File: src/rtl/crc_pkg.sv
// Shared types and constants for the CRC-4 (x^4+x+1) decode controller.
package crc_pkg;

    localparam int CODE_W = 12;
    localparam int DATA_W = 8;
    localparam int CRC_W  = 4;
    localparam int CNT_W  = 4;

    // x^4 + x + 1 without the implicit leading term
    localparam logic [CRC_W-1:0] POLY = 4'b0011;

    typedef enum logic [1:0] {
        IDLE  = 2'd0,
        LOAD  = 2'd1,
        SHIFT = 2'd2,
        DONE  = 2'd3
    } state_t;

endpackage

File: src/rtl/crc_err_counter.sv
// Saturating event counter; used for the CRC error tally.
module crc_err_counter
    import crc_pkg::*;
#(
    parameter int W = 16
) (
    input  logic         clk,
    input  logic         rst,
    input  logic         inc,
    output logic [W-1:0] count
);

    always_ff @(posedge clk or posedge rst) begin
        if (rst) begin
            count <= '0;
        end else if (inc && (count != '1)) begin
            count <= count + 1'b1;
        end
    end

endmodule

File: src/rtl/crc_decode_ctrl.sv
// Sequencer for the bit-serial CRC-4 decoder: load, shift, result handshake.
// Optional saturating error counter enabled by CRC_CTRL_ERR_CNT_EN.
module crc_decode_ctrl
    import crc_pkg::*;
#(
    parameter int CODE_W = crc_pkg::CODE_W,
    parameter int DATA_W = crc_pkg::DATA_W,
    parameter int CNT_W  = crc_pkg::CNT_W
) (
    input  logic              clk,
    input  logic              rst,
    input  logic              in_valid,
    output logic              in_ready,
    input  logic [CODE_W-1:0] in_code,
    output logic              dec_load,
    output logic              dec_shift_en,
    output logic              dec_processing_complete,
    output logic [CODE_W-1:0] dec_encoded_data,
    input  logic [DATA_W-1:0] dec_decoded_data,
    input  logic              dec_error_detected,
    output logic              out_valid,
    input  logic              out_ready,
    output logic [DATA_W-1:0] out_data,
    output logic              out_error,
    output logic              busy,
    output logic [15:0]       err_count
);

    localparam logic [CNT_W-1:0] LAST = CNT_W'(CODE_W - 1);

    state_t            state;
    logic [CNT_W-1:0]  cnt;
    logic [CODE_W-1:0] code_reg;

    always_ff @(posedge clk or posedge rst) begin
        if (rst) begin
            state    <= IDLE;
            cnt      <= '0;
            code_reg <= '0;
        end else begin
            unique case (state)
                IDLE: begin
                    if (in_valid) begin
                        code_reg <= in_code;
                        state    <= LOAD;
                    end
                end
                LOAD: begin
                    cnt   <= '0;
                    state <= SHIFT;
                end
                SHIFT: begin
                    // exit compare wins so cnt never wraps
                    if (cnt == LAST) begin
                        state <= DONE;
                    end else begin
                        cnt <= cnt + 1'b1;
                    end
                end
                DONE: begin
                    if (out_ready) begin
                        state <= IDLE;
                    end
                end
                default: state <= IDLE;
            endcase
        end
    end

    assign in_ready                = (state == IDLE);
    assign dec_load                = (state == LOAD);
    assign dec_shift_en            = (state == SHIFT);
    assign dec_processing_complete = (state == DONE);
    assign out_valid               = (state == DONE);
    assign busy                    = (state != IDLE);
    assign dec_encoded_data        = code_reg;

    // decoder holds its result steady while no load/shift is issued
    assign out_data  = dec_decoded_data;
    assign out_error = dec_error_detected;

`ifdef CRC_CTRL_ERR_CNT_EN
    crc_err_counter #(
        .W(16)
    ) u_err_counter (
        .clk  (clk),
        .rst  (rst),
        .inc  (out_valid && out_ready && out_error),
        .count(err_count)
    );
`else
    assign err_count = 16'h0000;
`endif

endmodule

File: config.mk
export PLATFORM = asap7
export DESIGN_NAME = crc_decode_ctrl
export DESIGN_NICKNAME = d
export VERILOG_FILES = /design/src/rtl/crc_pkg.sv /design/src/rtl/crc_err_counter.sv /design/src/rtl/crc_decode_ctrl.sv
export SDC_FILE = /design/constraint.sdc
export NUM_CORES = 1
export LEC_CHECK = 0
export BUFFER_PORTS_ARGS = -buffer_cell BUFx2_ASAP7_75t_R
export CAP_MARGIN = 20
export CELL_PAD_IN_SITES_DETAIL_PLACEMENT = 1
export CELL_PAD_IN_SITES_GLOBAL_PLACEMENT = 1
export CORE_ASPECT_RATIO = 0.7
export CORE_MARGIN = 0.75
export CORE_UTILIZATION = 30
export CORNER = BC
export DETAILED_ROUTE_END_ITERATION = 7
export GPL_TIMING_DRIVEN = 1
export PLACE_DENSITY = 0.83
export SYNTH_ARGS = -nofsm -noshare
export SYNTH_HDL_FRONTEND = slang
export SYNTH_SLANG_ARGS = --single-unit
File: constraint.sdc
# times in ps, capacitances in fF
create_clock -name clk -period 140 [get_ports clk]
set_clock_uncertainty 10 [all_clocks]
set_input_delay 7 -clock clk [delete_from_list [all_inputs] [get_ports clk]]
set_output_delay 7 -clock clk [all_outputs]
set_load 3 [all_outputs]
-- Yosys cells after proc, flatten, opt, wreduce, memory -nomap -nowiden
Index checks and enable logic that the tools add are counted.
- bitwise operators: 0
- multiply operators: 0
- magnitude comparators: 0
- shift-type cells: 0
- equal/unequal tests: 8
- mux-type cells: 6
- $add $sub $neg: 1
- reductions and logical operators: 6
- div/mod/pow operators: 0
- operators with widths (kind ; number):
    case mux 2 bit (4 select lines) ; 1
    case mux 4 bit (2 select lines) ; 1
    2-to-1 mux 2 bit ; 3
    adder 4 x 1 -> 4 bit (second input constant) ; 1
    == test 2 bit (second input constant) ; 2
    == test 4 bit (second input constant) ; 1
    2-to-1 mux 4 bit ; 1
    != test 2 x 1 -> 1 bit (second input constant) ; 2
    != test 2 bit (second input constant) ; 2
    AND reduction 2 bit ; 2
    nonzero test 2 bit ; 2
    AND reduction 3 bit ; 1
    == test 2 x 1 -> 1 bit (second input constant) ; 1
    zero test 2 bit ; 1
- memories: 0
- RAM bits: 0
- bits in read-only memories: 0
- register bits after elaboration: 18
- latch bits: 0
- word-level logic and storage cells: 24

-- Logic depth before layout (Yosys ltp)
- depth in word-level cells: 3
- mapped depth: 4

-- Worst setup path after synthesis
No wires, ideal clock.
- path kind: register to register
- start: reg state[1]
- end: reg code_reg[0], in the netlist dec_encoded_data[0]
- slack: -9.0 ps
- path buffers: 1
- setup time: 14.7 ps
- data arrival time: 124.3 ps
- cell stages (with the launch flop): 5
- path through: DFFASRHQNx1 NAND3x1 BUFx2 OR2x2 OA21x2
- longest elaborated chain between the ends: 2
- ends and longest elaborated chain (item ; line ; source):
    from (decl) ; crc_decode_ctrl.sv:31 ; state_t state;
    from (signal assigned) ; crc_decode_ctrl.sv:37 ; state <= IDLE;
    from (signal assigned) ; crc_decode_ctrl.sv:45 ; state <= LOAD;
    from (signal assigned) ; crc_decode_ctrl.sv:50 ; state <= SHIFT;
    zero test 2 bit ; crc_decode_ctrl.sv:41 ; unique case (state)
    AND reduction 2 bit (no source line) ; n/a ;
    to (signal assigned) ; crc_decode_ctrl.sv:44 ; code_reg <= in_code;
    to (decl) ; crc_decode_ctrl.sv:33 ; logic [CODE_W-1:0] code_reg;
No other way between the ends.
A chain may end at the register's enable or synchronous reset.

-- Worst setup path after layout
- start: reg state[1]
- end: out busy
- longest elaborated chain between the ends: 1
- ends and longest elaborated chain (item ; line ; source):
    nonzero test 2 bit ; crc_decode_ctrl.sv:75 ; assign busy = (state != IDLE);
    to (decl) ; crc_decode_ctrl.sv:25 ; output logic busy,
No other way between the ends.

==> flow_summary_export.csv <==
group,metric,value,unit
logic_synthesis,synth_cells,123,
clocking,cts.sinks,18,
route,routed_wl,373,um
logic_synthesis,synth_common_cells,"BUFx2 (28), INVx1 (22), DFFASRHQNx1 (18), OA21x2 (15), OR2x2 (12)",
setup_path,endpoint_kind,"output pin",
setup_path,crit_type,"flop to output pin",
grt,grt_pass1_wl,596,um
floorplanning,fp.dieArea,74.7,sq um
floorplanning,core_area,48.1,sq um
timing,fmax,6260,MHz
job,max_cap_viol_count,0,
timing,tightest_slew,114,ps
outcome,violations,"setup timing",
timing,slew-limit-headroom,0.645,
clocking,clk_latency,33,ps
power_and_ir_drop,cellLeakagePower,14.4,nW
placed_design,port_buffers,33,
placed_design,dp_slack,-9.88,ps
grt,use_m3,0.129,
power_and_ir_drop,report.power.total,1.51,mW
setup_path,worst-path-max-fanout,4,
route,antenna_violating_nets_post_route,0,
logic_synthesis,yosys.area_share.simple,0.189,
placed_design,dp.cells,208,
timing,fin_tns_setup,-295,ps
grt,overflow,0,
grt,grt_max_degree,19,
logic_synthesis,synthXorXnorAreaFrac,0,
placed_design,hpwlAfterDp,239,um
logic_synthesis,ys_warn_count,1,
clocking,path_clk_slew,23,ps
setup_path,arrival,143,ps
setup_path,critPathBufInv,3,
route,vias,1333,
grt,grt_pass1_vias,1402,
grt,grtUsagem4,0.0313,
final_layout,num_antenna_cells,0,
logic_synthesis,ys_seq_elements,18,
route,wl_per_cell,1.42,um
setup_path,cpLargestDelayFamily,"flip-flops",
setup_path,crit_slowest_cell,"DFFASRHQNx1",
grt,grt_usage,0.0630,
final_layout,layoutNonFillerInstCount,263,
logic_synthesis,synth_ff_type,"DFFASRHQNx1",
route,drcViolationCount,0,
timing,fin_ws,-19.7,ps
final_layout,fin_nets,247,
logic_synthesis,yosysSeqAreaShare,0.448,
final_layout,multi_input_area,5.83,sq um
setup_path,cp_slowest_stage_delay,52,ps
logic_synthesis,synth_comb_area_leader,"buffers and inverters",
timing,setup_viol,24,
grt,grt_busiest_layer,"M3",
floorplanning,rows,21,
clocking,cts_buffers,3,
placed_design,place_congestion,0.542,
logic_synthesis,syn_avg_cell_area,0.124,sq um
logic_synthesis,synthAdderAreaFrac,0.00861,
logic_synthesis,synth_area,15.2,sq um
final_layout,final_core_util,0.516,
final_layout,fill_cells,382,
setup_path,start_kind,"flop",
placed_design,dpl_cell_area,18.9,sq um
clocking,cts_tree,"built",
logic_synthesis,synth.distinct_cells,21,
timing,slew_viol_final,0,
final_layout,drive_gt1_frac,0.615,
logic_synthesis,synth_top_area_share,0.448,
clocking,clockBufferDepth,2,
outcome,status,"finished, violations left",
clocking,root_buffer,"BUFx2",
route,dr.pass1.iters,3,
timing,period_share,1.14,
timing,hold_ws,2.55,ps
final_layout,area_growth_syn_to_layout,62.9,%
route,via_per_inst,5.07,
floorplanning,io_pins,68,
setup_path,worstPathRequired,123,ps
logic_synthesis,async_reset_ff_frac,1.00,
floorplanning,die_x,10.0,um
power_and_ir_drop,p_per_area,61000,nW/um^2
floorplanning,die-height,7.46,um
setup_path,path_cells,"BUFx3, AND2x4, INVx2, BUFx6f",
route,drtIter0Drc,10,
power_and_ir_drop,peakVddDrop,14200,uV
logic_synthesis,yosys.area.top_type,"DFFASRHQNx1",
floorplanning,initial_core_util,0.317,
logic_synthesis,synth_most_common_cell,"BUFx2",
grt,use_m2,0.123,
logic_synthesis,ys_top_cells_by_area,"DFFASRHQNx1 (45%), BUFx2 (13%), OA21x2 (10%)",
min_path,hp-class,"primary input to flop",
final_layout,register_area,6.82,sq um
clocking,htree_levels,1,
timing,rsz0062_at_grt,"yes",
timing,finalHoldViolCount,0,
logic_synthesis,synth_compound_area_frac,0.137,
final_layout,stdcell_area,24.8,sq um
timing,period_needed,160,ps
## kinds of logic (layout without fill, tap and decap cells)
family,Yosys count,count (layout)
AOI/OAI and AO/OA,19,19
DFF,18,18
buffers and inverters,52,118
and+or+nand+nor,31,31
other,2,34
adders and majority gates,1,1
## tightest hold or removal path, delay by kind of cell
family,cells,cell delay (ps)
AO/OA/AOI/OAI,1,7
buffers and inverters,4,46
## worst paths after layout
path / end / startpoint / slack, ps / depth (start not counted)
min in group asynchronous: dec_encoded_data[5]$_DFFE_PP0P_ / rst / 10 / 4
hold / removal: state[1]$_DFFE_PP0P_ / out_ready / 3 / 5
setup / recovery: busy / state[1]$_DFFE_PP0P_ / -20 / 4
setup reg to reg: cnt[2]$_DFFE_PP0P_ / state[0]$_DFFE_PP0P_ / -15 / 5
hold reg to reg: dec_encoded_data[2]$_DFFE_PP0P_ / dec_encoded_data[2]$_DFFE_PP0P_ / 39 / 2
max in group asynchronous: dec_encoded_data[7]$_DFFE_PP0P_ / rst / 89 / 4
## power breakdown
group          switching, mW  internal, mW
logic                  0.433         0.562
clock network         0.0608        0.0611
registers             0.0578         0.340
## cells in the final DEF, fill, tap and decap left out, types with 3 or more instances in the layout
| master | count |
|---|---|
| OA21x2 | 15 |
| BUFx2 | 60 |
| DFFASRHQNx1 | 18 |
| INVx1 | 19 |
| BUFx6f | 13 |
| BUFx3 | 21 |
| OR3x1 | 5 |
| TIELOx1 | 16 |
| OR2x2 | 12 |
| TIEHIx1 | 18 |
| AND2x4 | 3 |
## sequential cells by signal (all words and copies together), names as in the netlist
register          cells
dec_encoded_data     12
cnt                   4
state                 2
## final cells by class
cell class              instances  share of cell area
repair buffers                 92               0.323
flip-flops and latches         18               0.275
multi-input cells              51               0.235
tie cells                      34              0.0599
well taps                      42              0.0494
inverters                      22              0.0423
clock buffers                   4              0.0159
## per-layer routing
layer | share of wire | wire length [um] | vias to the layer above
M7 | 0 | 0 | -
M6 | 0 | 0 | 0
M5 | 0.056 | 21 | 2
M4 | 0.083 | 31 | 43
M3 | 0.49 | 183 | 66
M2 | 0.36 | 135 | 705
M1 | - | - | 517
## what timing repair did
item | CTS | global route
hold buffers | 30 | 0
resized for setup | 30 | 7
endpoints found under the setup margin | 23 | 23
pin swaps | 5 | 6
cloned | 2 | 0
setup buffers | 10 | 9
hold endpoints to repair | 32 | 0
No activity file was read; power rests on OpenSTA's default activity.
